[config.mk]
export PLATFORM = asap7
export DESIGN_NAME = pipe_skid_reg
export DESIGN_NICKNAME = d
export VERILOG_FILES = /design/src/rtl/pipe_skid_reg.sv
export SDC_FILE = /design/constraint.sdc
export NUM_CORES = 1
export LEC_CHECK = 0
export CAP_MARGIN = 20
export CORE_ASPECT_RATIO = 0.8
export CORE_UTILIZATION = 53
export CORNER = TC
export DETAILED_ROUTE_END_ITERATION = 12
export DONT_BUFFER_PORTS = 1
export GPL_ROUTABILITY_DRIVEN = 0
export PLACE_DENSITY = 0.77
export SLEW_MARGIN = 10
export SYNTH_ARGS = -nofsm -noshare
export SYNTH_HDL_FRONTEND = slang
export SYNTH_SLANG_ARGS = --single-unit
[constraint.sdc]
# times in ps, capacitances in fF
create_clock -name clk -period 240 [get_ports clk]
set_clock_uncertainty 20 [all_clocks]
set_input_delay 0 -clock clk [delete_from_list [all_inputs] [get_ports clk]]
set_output_delay 0 -clock clk [all_outputs]
set_load 1 [all_outputs]
[src/rtl/pipe_skid_reg.sv]
// pipe_skid_reg: elastic valid/ready pipeline stage with a one-entry skid buffer.
// Latency: a word accepted at edge N is on out_data (out_valid=1) in cycle N+1; 1 word/cycle sustained.
// Backpressure: in_ready is registered; after out_ready drops one more word lands in skid, then in_ready falls.
//
// Ports:
//   clk, rst             rising-edge clock, synchronous active-high reset
//   in_valid/in_data     upstream word offer
//   in_ready             registered accept (low only when both entries are full)
//   out_valid/out_data   registered head word
//   out_ready            downstream accept of the head word
//   flush                synchronous discard of every held word (and any same-cycle input)
//   occupancy            words held: 0, 1 or 2
module pipe_skid_reg #(
  parameter int WIDTH = 32
) (
  input  logic             clk,
  input  logic             rst,
  input  logic             in_valid,
  input  logic [WIDTH-1:0] in_data,
  output logic             in_ready,
  output logic             out_valid,
  output logic [WIDTH-1:0] out_data,
  input  logic             out_ready,
  input  logic             flush,
  output logic [1:0]       occupancy
);

  // State encoding equals the word count, so occupancy is the state register itself.
  localparam logic [1:0] EMPTY = 2'd0;
  localparam logic [1:0] ONE   = 2'd1;
  localparam logic [1:0] TWO   = 2'd2;

  logic [1:0]       r_state;
  logic [WIDTH-1:0] r_main;
  logic [WIDTH-1:0] r_skid;

  logic w_in_xfer;
  logic w_out_xfer;

  // Handshake qualifiers depend only on registered state, never on out_ready directly.
  assign in_ready   = (r_state != TWO);
  assign out_valid  = (r_state != EMPTY);
  assign out_data   = r_main;
  assign occupancy  = r_state;

  assign w_in_xfer  = in_valid  && in_ready;
  assign w_out_xfer = out_valid && out_ready;

  always_ff @(posedge clk) begin
    if (rst) begin
      r_state <= EMPTY;
      r_main  <= '0;
      r_skid  <= '0;
    end else if (flush) begin
      // Data registers keep stale contents; they are don't-care while out_valid is low.
      r_state <= EMPTY;
    end else begin
      case (r_state)
        EMPTY: begin
          if (w_in_xfer) begin
            r_main  <= in_data;
            r_state <= ONE;
          end
        end
        ONE: begin
          if (w_out_xfer && w_in_xfer) begin
            r_main <= in_data;
          end else if (w_out_xfer) begin
            r_state <= EMPTY;
          end else if (w_in_xfer) begin
            // Downstream stalled this edge: park the word so in_ready can stay registered.
            r_skid  <= in_data;
            r_state <= TWO;
          end
        end
        TWO: begin
          if (w_out_xfer) begin
            r_main  <= r_skid;
            r_state <= ONE;
          end
        end
        default: begin
          r_state <= EMPTY;
        end
      endcase
    end
  end

endmodule

* Yosys cells after proc, flatten, opt, wreduce, memory -nomap -nowiden
Cells that the tools add are included.
** Storage, ports and cells
- Bits in registers :: 66
- Input port bits :: 37
- Logic and storage cells :: 34
** Operators by class
- Eq/ne operators :: 8
- Muxes and demuxes :: 10
- Bitwise operators :: 3
- Reduce and logical (&&, ||, !) cells :: 10
** Operators with widths (number)
- $mux W32 :: 3
- $pmux W32 S3 :: 1
- $mux W2 :: 5
- $ne A2 B2 Y1 const B :: 5
- $reduce_and A5 Y1 :: 2
- $pmux W2 S3 :: 1
- $reduce_and A4 Y1 :: 1
- $logic_and A1 B1 Y1 :: 3
- $ne A3 B3 Y1 const B :: 1
- $not A1 Y1 :: 3
- $reduce_bool A3 Y1 :: 1
- $eq A2 B1 Y1 const B :: 1
- $eq A2 B2 Y1 const B :: 1
- $logic_not A2 Y1 :: 1
- $reduce_bool A2 Y1 :: 1
- $reduce_or A2 Y1 :: 1

* Depth between registers and ports, before layout
Gate-level depths: netlist (run 1).
- Word-level depth :: 6
- Depth in mapped cells :: 6
- Depth with buffers taken out :: 4

* Worst setup path after synthesis (run 1)
No wires, ideal clock.
- Path kind :: register -> register
- From :: reg r_state[1], in the netlist occupancy[1]
- To :: reg r_skid[10]
- Setup time :: 20.1 ps
- Arrival :: 211.1 ps
- Setup slack :: -11.2 ps
- Cell stages (with the launch flop) :: 7
- Clock period less this slack :: 251.2 ps
- Cell sequence :: DFFHQNx1 -> NAND2x2 -> OR4x1 -> BUFx6f -> BUFx12f -> NAND2x1 -> OA211x2
** Between the ends
- Word-level cells in the longest chain between the ends :: 5
- Elaborated cells between the ends (all ways) :: 9
** Ends and longest elaborated chain
- start: declaration :: RTL line 33 : logic [1:0] r_state;
- start signal: assignment :: RTL line 51 : r_state <= EMPTY;
- start signal: assignment :: RTL line 56 : r_state <= EMPTY;
- start signal: assignment :: RTL line 62 : r_state <= ONE;
- $ne A2 B2 Y1 / $reduce_bool A2 Y1 (equally long branches) :: RTL line 41, 42
- $logic_and A1 B1 Y1, on equally long branches :: RTL line 46, 47
- $logic_and A1 B1 Y1 :: RTL line 66 : if (w_out_xfer && w_in_xfer) begin
- $not A1 Y1 (no source line)
- $reduce_and A5 Y1 (no source line) (*)
- end signal: assignment :: RTL line 72 : r_skid <= in_data;
- end: declaration :: RTL line 35 : logic [WIDTH-1:0] r_skid;
Every way passes the cells marked *; elsewhere a longest branch is shown, timed or not.
A chain may end at the register's enable or synchronous reset.

* Worst setup path after layout (run 1)
- From :: reg r_state[1], in the netlist occupancy[1]
- To :: reg r_skid[11]
Same word-level chain as after synthesis.

==> summary.md, run 1 <==
| Metric | Value |
|---|---|
| DRC Markers | `0` |
| Post-synth top area cell | `DFFHQNx1` |
| End of the critical path | `r_skid[11]$_SDFFE_PP0P_` |
| Post-synthesis sequential area ratio | `0.382` |
| Num rows | `31` |
| Clock power frac | `0.334` |
| Main combinational cell family by area after synthesis | `compound AO/OA/AOI/OAI gates` |
| Remaining antenna violation count after routing | `0` |
| R2r worst-path depth | `6` |
| Die Area | `about 140 µm²` |
| R2r startpoint | `occupancy[1]$_SDFFE_PP0P_` |
| M4 Wirelength | `around 190 µm` |
| Worst Tran Pin Value | `a little under 80 ps` |
| Final Critical Period | `~260 ps` |
| Compound-cell area share of the yosys netlist | `0.353` |
| CP required | `between 200 and 300 ps` |
| Final wirelength | `~1300 µm` |
| Cell area after synthesis | `50.3 µm²` |
| Power Total | `765 µW` |
| Die Span Y | `between 10 and 15 µm` |
| Maxcap violations | `0` |
| Filler Cells Inserted | `around 390` |
| Multi-input gate area | `~25 µm²` |
| Seq pwr share | `0.463` |
| Core area | `between 90 and 100 µm²` |
| PwrDens | `approximately 11000 mW/mm²` |
| HPWL Detailed | `between 600 and 700 µm` |
| Post-route insts no fill | `708` |
| Hold Violations, Final | `17` |
| Synthesized flop and latch total | `66` |
| Worst Hold Class | `in2reg` |
| VDD IR max | `around 0.0062 V` |
| Period Utilization, post-route | `1.09` |
| Comb power frac | `0.203` |
| Worst Slack Setup Final | `-20.5 ps` |
| RSZ-0062 raised after global routing | `true` |
| I/O Pins | `73` |
| Commonest cells after routing, fill and taps aside | `221 x BUFx2, 96 x OA211x2, 68 x INVx1` |
| Crit start category | `flop` |
| Slew margin rel. | `0.752` |
| Vias in the first global route | `3900` |
| Lkg Pwr | `75.3 nW` |
| M2 wire length | `about 450 µm` |
| Die Wd | `between 10 and 15 µm` |
| Remaining Overflow, GRT | `0` |
| H-tree levels | `3` |
| Most common cell after layout, fill and taps aside | `BUFx2` |
| Final setup viols | `66` |
| WL M3 | `667 µm` |
| Failing checks | `hold timing, setup timing` |
| Port-buffer cells | `0` |
| Hold depth | `4` |
| Setup CP Type | `reg2reg` |
| Wire per inst | `roughly 1.9 µm` |
| Area Overhead vs Synth | `41.9%` |
| Fmax | `~3.8 GHz` |
| Simple-gate share of the synthesized area | `0.131` |
| Diodes inserted | `0` |
| WHS | `-15.0 ps` |
| Largest net degree at the start of global routing | `39` |
| Worst EP arrival | `290 ps` |
| Total negative slack | `-810 ps` |
| Vias | `4816` |
| Inst Count DP | `roughly 460` |
| CTS root buf | `BUFx4` |
| XOR/XNOR Fraction of Synth Area | `0` |
| R2R setup slack | `-21 ps` |
| Skew-Pair Late Insertion Delay | `approximately 62 ps` |
| Avg Cell Area, Syn | `between 0.1 and 0.15 µm²` |
| Vias/cell | `6.80` |
| Syn. warnings | `1` |
| DR pass1 iterations | `4` |
| Clock transition at the registers of the reported paths | `23 ps` |
| Worst Path Max Fanout | `14` |
| Status | `complete, but fails checks` |
| Starting Density | `0.554` |
| Critical path startpoint | `occupancy[1]$_SDFFE_PP0P_` |
| Sw Share | `0.254` |
| Slew Limit Fails | `0` |
| Post-synth net total | `~450` |
| First-pass GRT wire length | `between 1500 and 2000 µm` |
| Synth unique cells | `20` |
| Post-synth top area share | `0.382` |
| FF+latch area | `19.2 µm²` |
| TritonCTS clock tree | `built` |
| P_int | `571 µW` |
| Global Route Usage Sum | `0.0976` |
| Fraction of layout cells with a size suffix above 1 | `0.636` |
| Setup crit end kind | `flop` |
| Max clock buf depth | `2` |
| Adder-Cell Fraction of Synth Area | `0` |
| NetSw | `194 µW` |
| R2r endpoint | `r_skid[11]$_SDFFE_PP0P_` |
| Synth top area cells | `DFFHQNx1 38%, OA211x2 22%, NAND2x1 6.3%` |
| Iter 0 DRT Violations | `roughly 130` |
| Nets@finish | `678` |
| Synthesized instance count | `between 400 and 500` |
| Sink Count | `66` |
| Inserted Clock Buffers | `9` |
[cells by family (layout without fill, tap and decap cells)]
family / Yosys count / count (layout)
compound gates: 165 / 165
buf+inv: 109 / 341
flops: 66 / 66
simple gates: 74 / 74
[layout make-up]
type | instances | share of cell area
Multi-Input combinational cell | 239 | 0.348
Clock buffer | 14 | 0.0241
Inverter | 69 | 0.0427
Clock inverter | 2 | 0.00245
Timing Repair Buffer | 256 | 0.288
Tap cell | 62 | 0.0253
Sequential cell | 66 | 0.270
[repair_timing]
item                       CTS  global route
setup buffers                1             3
hold buffers               101           119
gates cloned                 1             8
pin swaps                    0             1
setup endpoints to repair   55            65
resized for setup            6            26
hold endpoints to repair    66            66
[registers in the layout, indices dropped and copies added (netlist names)]
register	cells
occupancy	2
r_skid	32
out_data	32
[per-layer routing]
metal  track usage  share of wire
M2           0.225           0.34
M3           0.185           0.49
M6               0              0
M5          0.0270          0.029
M7               0              0
M4          0.0393           0.14
[how the worst min path moves through the flow]
| stage | from | end | slack [ps] |
|---|---|---|---|
| after floorplan | out_ready | occupancy[1]$_SDFFE_PP0P_ | -10 |
| after global placement | out_ready | occupancy[1]$_SDFFE_PP0P_ | -8 |
| after detailed placement | out_ready | occupancy[1]$_SDFFE_PP0P_ | -7 |
| after CTS | in_data[9] | r_skid[9]$_SDFFE_PP0P_ | -51 |
| after global routing | in_data[0] | r_skid[0]$_SDFFE_PP0P_ | -17 |
| final | in_data[0] | r_skid[0]$_SDFFE_PP0P_ | -15 |
[metrics by stage]
stage                     setup slack [ps]  hold WS (ps)   util  instance area [µm²]
final                                -20.5         -15.0  0.786                 71.4
after detailed placement             -9.83         -6.66  0.562                 51.1
after CTS                            -6.96         -50.6  0.668                 60.7
after global routing                 -23.2         -16.6  0.786                 71.4
after global placement               -7.72         -7.71  0.562                 51.1
after floorplan                      -11.1         -9.56      -                 50.4
[power groups by stage]
stage	Combinational, mW	Clock (mW)	Sequential, mW
CTS	0.116	0.255	0.354
detailed placement	0.0876	0	0.367
floorplan	0.0833	0	0.366
global placement	0.0870	0	0.367
global route	0.162	0.264	0.355
finish	0.155	0.256	0.354
[Yosys cell counts (all sizes together)]
cell,instances
OAI21,3
NOR2,32
NAND2,37
OR3,2
AO21,65
OA21,1
INV,69
BUF,40
OR4,1
AND3,1
DFFHQN,66
OA211,96
AND4,1
[critical path, cell delays in order (launching register included)]
cell,delay (ps)
DFFHQNx1,65
NAND2x2,16
OR4x2,52
BUFx6f,25
BUFx12f,21
NAND2x1,14
OA211x2,28
No activity file was read; power rests on OpenSTA's default activity.
==> run 2, diff against run 1 <==
PLACE_DENSITY = 0.73   (was 0.77)
==> run 2 against run 1 <==
The run ends with setup timing unresolved. Sequential share of layout area barely moved. Largest power group unchanged. Critical path type unchanged. Clock power shrank 9.0%. Via count decreased by 0.39%. Power shrank 2.3%. Largest cell class unchanged.
==> summary.md, run 2 (same netlist as run 1, synthesis figures left out) <==
| Metric | Value |
|---|---|
| Wire per inst | `roughly 1.9 µm` |
| Worst Path Max Fanout | `9` |
| R2r worst-path depth | `6` |
| Lkg Pwr | `about 75 nW` |
| Area Overhead vs Synth | `42.1%` |
| Fmax | `3.83 GHz` |
| DRC Markers | `0` |
| First-pass GRT wire length | `approximately 1800 µm` |
| Setup CP Type | `reg2reg` |
| Post-Place Setup Slack | `-16.5 ps` |
| Crit path buffers/inverters | `2` |
| M4 GRT Util | `0.0399` |
| Port-buffer cells | `0` |
| Core area | `90.8 µm²` |
| H-tree levels | `3` |
| Clock transition at the registers of the reported paths | `roughly 22 ps` |
| M3 Use GR | `0.193` |
| Hold depth | `6` |
| Inserted Clock Buffers | `9` |
| Global routing's busiest layer | `M2` |
| Vias/cell | `6.77` |
| R2R setup slack | `-21 ps` |
| R2r endpoint | `r_skid[0]$_SDFFE_PP0P_` |
| Endpoint, Worst Hold | `occupancy[1]$_SDFFE_PP0P_` |
| Filler Cells Inserted | `about 410` |
| Status | `complete, but fails checks` |
| Diodes inserted | `0` |
| Skew-Pair Late Insertion Delay | `roughly 63 ps` |
| Slew Limit Fails | `0` |
| Min-delay src | `out_ready` |
| Num rows | `31` |
| Nets@finish | `679` |
| Maxcap violations | `0` |
| R2r startpoint | `occupancy[1]$_SDFFE_PP0P_` |
| Failing checks | `setup timing` |
| Routing usage on M2 | `0.229` |
| Hold Violations, Final | `0` |
| PwrDens | `10400 mW/mm²` |
| RSZ-0062 raised after global routing | `true` |
| Global Route Usage Sum | `0.0997` |
| Worst Hold Class | `in2reg` |
| Iter 0 DRT Violations | `145` |
| DR pass1 iterations | `4` |
| Most common cell after layout, fill and taps aside | `BUFx2` |
| Worst path cell trace | `NAND2x2 -> OR4x2 -> BUFx6f -> BUFx12f -> NAND2x1 -> OA211x2` |
| Area after DPL | `around 51 µm²` |
| FF+latch area | `about 19 µm²` |
| Crit start category | `flop` |
| Die Span Y | `between 10 and 15 µm` |
| Final wirelength | `1340 µm` |
| TritonCTS clock tree | `built` |
| Vias | `4797` |
| I/O Pins | `73` |
| CTS root buf | `BUFx4` |
| Setup crit end kind | `flop` |
| Slowest CP cell | `DFFHQNx1` |
| Largest net degree at the start of global routing | `40` |
| Period Utilization, post-route | `1.09` |
| Multi-input gate area | `24.5 µm²` |
| Final core occ | `0.787` |
| Worst Slack Setup Final | `-20.9 ps` |
| CP required | `roughly 270 ps` |
| Final Critical Period | `about 260 ps` |
| HPWL Detailed | `slightly below 700 µm` |
| Sink Count | `66` |
| Remaining Overflow, GRT | `0` |
| Final Cell Area | `approximately 72 µm²` |
| Vias in the first global route | `3887` |
| Commonest cells after routing, fill and taps aside | `218 x BUFx2, 96 x OA211x2, 68 x INVx1` |
| Final setup viols | `64` |
| Worst EP arrival | `291 ps` |
| Worst Tran Pin Value | `132 ps` |
| Slew margin rel. | `0.586` |
| Critical Path Max Stage Delay | `between 60 and 70 ps` |
| Starting Density | `0.554` |
| Die Area | `138 µm²` |
| CP delay by family, top | `simple AND/OR/NAND/NOR gates` |
| Max clock buf depth | `2` |
| Die Wd | `between 10 and 15 µm` |
| Remaining antenna violation count after routing | `0` |
| Fraction of layout cells with a size suffix above 1 | `0.629` |
| VDD IR max | `0.00464 V` |
run 2: layout make-up:
cell class,count,share of cell area
Clock inverter,3,0.00347
Clock buffer,13,0.0200
Inverter,69,0.0426
Timing Repair Buffer,257,0.297
Multi-Input combinational cell,239,0.343
Sequential cell,66,0.269
Tap cell,62,0.0253
run 2: layer usage:
metal / share of wire / vias to the layer above / wire length, µm
M5: 0.045 / 0 / 60
M2: 0.36 / 2507 / 488
M1: - / 1860 / -
M7: 0 / - / 0
M4: 0.13 / 59 / 169
M3: 0.46 / 371 / 624
M6: 0 / 0 / 0
run 2: power breakdown:
group	total [mW]	internal (mW)	switching, mW
Combinational	0.160	0.0948	0.0654
Sequential	0.354	0.343	0.0105
Clock	0.233	0.110	0.123
run 2: worst max-delay path by stage:
stage	startpoint	endpoint	slack, ps	depth (start not counted)
2_1_floorplan	occupancy[1]$_SDFFE_PP0P_	r_skid[10]$_SDFFE_PP0P_	-11	6
3_3_place_gp	occupancy[1]$_SDFFE_PP0P_	r_skid[13]$_SDFFE_PP0P_	-9	5
3_5_place_dp	occupancy[1]$_SDFFE_PP0P_	r_skid[10]$_SDFFE_PP0P_	-16	5
4_1_cts	occupancy[1]$_SDFFE_PP0P_	r_skid[10]$_SDFFE_PP0P_	-12	5
5_1_grt	occupancy[1]$_SDFFE_PP0P_	r_skid[21]$_SDFFE_PP0P_	-25	6
6_report	occupancy[1]$_SDFFE_PP0P_	r_skid[0]$_SDFFE_PP0P_	-21	6
run 2: tightest hold or removal path: stages:
cell,delay [ps]
BUFx2,13
BUFx2,20
BUFx2,20
INVx1,9
BUFx2,20
AND4x1,16
run 2: repair_timing:
item / 4_1_cts / 5_1_grt
gates resized for setup: 7 / 28
hold buffers: 102 / 113
setup endpoints to repair: 66 / 66
setup buffers: 0 / 7
pin swaps: 1 / 7
cloned: 1 / 9
endpoints found under the hold margin: 66 / 66
run 2: metrics by stage:
step / TNS (ps) / hold WS (ps) / total power, mW / instances
2_1_floorplan: -306 / -9.56 / 0.449 / 414
3_3_place_gp: -189 / -7.59 / 0.457 / 461
3_5_place_dp: -412 / -7.22 / 0.457 / 461
4_1_cts: -519 / -50.5 / 0.704 / 580
5_1_grt: -1221 / -0.743 / 0.762 / 709
6_report: -849 / 0.386 / 0.747 / 709
==> run 3, diff against run 2 <==
ABC_AREA = 1   (was default)
BUFFER_PORTS_ARGS = -buffer_cell BUFx2_ASAP7_75t_R   (was default)
CORE_UTILIZATION = 52   (was 53)
DONT_BUFFER_PORTS = default   (was 1)
PLACE_DENSITY = 0.78   (was 0.73)
==> run 3 against run 2 <==
Sequential share of layout area is 3.2 points lower. Maximum frequency is 4.4% higher. Highest routed layer unchanged. First-iteration DRC count is 56% lower. Register-to-register slack better by 11 ps. Utilization is 7.5 points lower. Non-clock buffer count is 4 lower. Clock power hardly changed. Die area is 19% higher. The run still ends with setup timing unresolved. Synthesized cell count is 18% higher. Flip-flop and latch count stayed put.
==> summary.md, run 3 <==
| Metric | Value |
|---|---|
| Syn. warnings | `1` |
| R2r startpoint | `occupancy[1]$_SDFFE_PP0P_` |
| Clock transition at the registers of the reported paths | `approximately 22 ps` |
| Starting Density | `0.534` |
| XOR/XNOR Fraction of Synth Area | `0` |
| DRC Markers | `0` |
| R2r endpoint | `out_data[6]$_SDFFE_PP0P_` |
| Post-synthesis sequential area ratio | `0.317` |
| First-pass GRT wire length | `approximately 2300 µm` |
| Failing checks | `setup timing` |
| Global routing's busiest layer | `M2` |
| RSZ-0062 raised after global routing | `true` |
| Hold depth | `5` |
| CTS root buf | `BUFx4` |
| Synthesized flop and latch total | `66` |
| Final Critical Period | `about 250 ps` |
| R2r worst-path depth | `6` |
| Main combinational cell family by area after synthesis | `compound AO/OA/AOI/OAI gates` |
| Worst Hold Class | `in2reg` |
| Crit path buffers/inverters | `2` |
| Vias in the first global route | `4943` |
| Vias/cell | `6.51` |
| Simple-gate share of the synthesized area | `0.155` |
| Adder-Cell Fraction of Synth Area | `0` |
| VDD IR max | `between 0.002 and 0.003 V` |
| Global Route Usage Sum | `0.106` |
| Die Wd | `14.1 µm` |
| Vias | `approximately 5000` |
| H-tree levels | `3` |
| FF+latch area | `about 19 µm²` |
| Wire per inst | `between 1.5 and 2 µm` |
| Post-synth top area cell | `DFFHQNx1` |
| TritonCTS clock tree | `built` |
| Slowest CP cell | `DFFHQNx2` |
| CP delay by family, top | `flip-flops` |
| Worst path cell trace | `INVx3 -> AOI21x1 -> NOR3x2 -> BUFx24 -> NAND2x2 -> AOI21x1` |
| Final wirelength | `between 1000 and 1500 µm` |
| Compound-cell area share of the yosys netlist | `0.379` |
| Maxcap violations | `0` |
| M3 Use GR | `0.217` |
| Avg Cell Area, Syn | `0.124 µm²` |
| Post-route insts no fill | `about 800` |
| DR pass1 iterations | `4` |
| Port-buffer cells | `72` |
| Diodes inserted | `0` |
| PwrDens | `between 9000 and 10000 mW/mm²` |
| Setup CP Type | `reg2reg` |
| Multi-input gate area | `32.5 µm²` |
| Worst Tran Pin Value | `97.0 ps` |
| Count leader, synth | `OAI21x1` |
| Synth unique cells | `22` |
| Power Total | `765 µW` |
| Fmax | `4.00 GHz` |
| Inst Count DP | `621` |
| I/O Pins | `73` |
| Min-delay src | `out_ready` |
| Num rows | `35` |
| Synthesized instance count | `about 500` |
| Nets@finish | `about 740` |
| Commonest cells after routing, fill and taps aside | `212 x BUFx2, 129 x OAI21x1, 98 x INVx1` |
| Area Overhead vs Synth | `33.4%` |
| M4 GRT Util | `0.0326` |
| HPWL Detailed | `just under 900 µm` |
| Synth top cells by count | `129 x OAI21x1, 98 x INVx1, 67 x AOI21x1` |
| Max clock buf depth | `2` |
| Remaining Overflow, GRT | `0` |
| Largest net degree at the start of global routing | `46` |
| Status | `complete, but fails checks` |
| Endpoint, Worst Hold | `r_skid[0]$_SDFFE_PP0P_` |
| Fraction of layout cells with a size suffix above 1 | `0.432` |
| WHS | `approximately 3.5 ps` |
| Critical Path Max Stage Delay | `~76 ps` |
| Sink Count | `66` |
| Core area | `between 100 and 150 µm²` |
| Iter 0 DRT Violations | `64` |
| Synth top area cells | `DFFHQNx1 32%, OAI21x1 25%, AOI21x1 13%` |
| Worst Slack Setup Final | `-9.86 ps` |
| Crit start category | `flop` |
| Die Span Y | `around 12 µm` |
| Die Area | `roughly 160 µm²` |
| Remaining antenna violation count after routing | `0` |
| Most used DFF post-synth | `DFFHQNx1` |
| Hold Violations, Final | `0` |
| Filler Cells Inserted | `roughly 520` |
| Ys async rst share | `0` |
| Lkg Pwr | `73.7 nW` |
| Post-synth net total | `about 530` |
| Post-synth top area share | `0.317` |
| Cell area after synthesis | `a little over 60 µm²` |
| Most common cell after layout, fill and taps aside | `BUFx2` |
| Slew margin rel. | `0.697` |
| Worst Path Max Fanout | `13` |
| Worst EP arrival | `286 ps` |
| Final setup viols | `32` |
| Slew Limit Fails | `0` |
| Crit-path most repeated cell | `AOI21x1` |
| Setup crit end kind | `flop` |
| R2R setup slack | `-10 ps` |
| Routing usage on M2 | `0.230` |
| CP required | `276 ps` |
| Final core occ | `0.713` |
| Period Utilization, post-route | `1.04` |
| Inserted Clock Buffers | `9` |
| Skew-Pair Late Insertion Delay | `between 60 and 70 ps` |
run 3: where the power goes:
part	leakage, nW	switching, mW	internal, mW	total [mW]
logic	57.0	0.105	0.0843	0.189
registers	14.6	0.00326	0.336	0.339
clock network	2.04	0.116	0.119	0.236
total	73.7	0.225	0.540	0.765
run 3: routing by layer:
metal,vias to the layer above,wire (µm)
M7,-,0
M6,0,0
M5,0,66
M4,67,135
M3,284,688
M2,2706,476
M1,2024,-
run 3: cells by family (layout without fill, tap and decap cells):
family,Yosys count,after routing
buffers and inverters,148,370
AO/OA/AOI/OAI,197,197
flip-flops,66,66
AND/OR/NAND/NOR,78,78
run 3: worst max-delay path by stage:
stage | slack (ps) | to | cells after the start | startpoint
after global routing | -18 | out_data[9]$_SDFFE_PP0P_ | 5 | occupancy[1]$_SDFFE_PP0P_
after floorplan | 0.2 | out_data[10]$_SDFFE_PP0P_ | 7 | occupancy[1]$_SDFFE_PP0P_
after detailed placement | -4 | out_data[23]$_SDFFE_PP0P_ | 6 | occupancy[1]$_SDFFE_PP0P_
after global placement | 0.9 | out_data[18]$_SDFFE_PP0P_ | 6 | occupancy[1]$_SDFFE_PP0P_
after CTS | -4 | in_ready | 5 | occupancy[0]$_SDFFE_PP0P_
final | -10 | out_data[6]$_SDFFE_PP0P_ | 6 | occupancy[1]$_SDFFE_PP0P_
run 3: through the flow:
stage	TNS [ps]	cell area, µm²	setup slack, ps
after floorplan	0	60.8	0.201
after global placement	0	68.3	0.875
after detailed placement	-41.3	68.3	-3.59
after CTS	-63.2	80.0	-4.20
after global routing	-407	81.1	-17.6
final	-202	81.1	-9.86
run 3: cell type report:
type / count / area share
Multi-Input combinational cell: 275 / 0.401
Timing Repair Buffer: 253 / 0.260
Sequential cell: 66 / 0.237
Inverter: 102 / 0.0563
Tap cell: 70 / 0.0252
Clock buffer: 14 / 0.0196
Clock inverter: 1 / 0.000899
run 3: worst register-to-register path, stage by stage (launching register included):
cell	delay, ps
DFFHQNx2	76
INVx3	19
AOI21x1	26
NOR3x2	32
BUFx24	39
NAND2x2	23
AOI21x1	10
run 3: timing repair:
item	CTS	global route
hold buffers	129	11
setup endpoints to repair	19	63
hold endpoints to repair	66	18
pin swaps	7	8
gates resized for setup	10	5
setup buffers	4	1
gates cloned	0	1
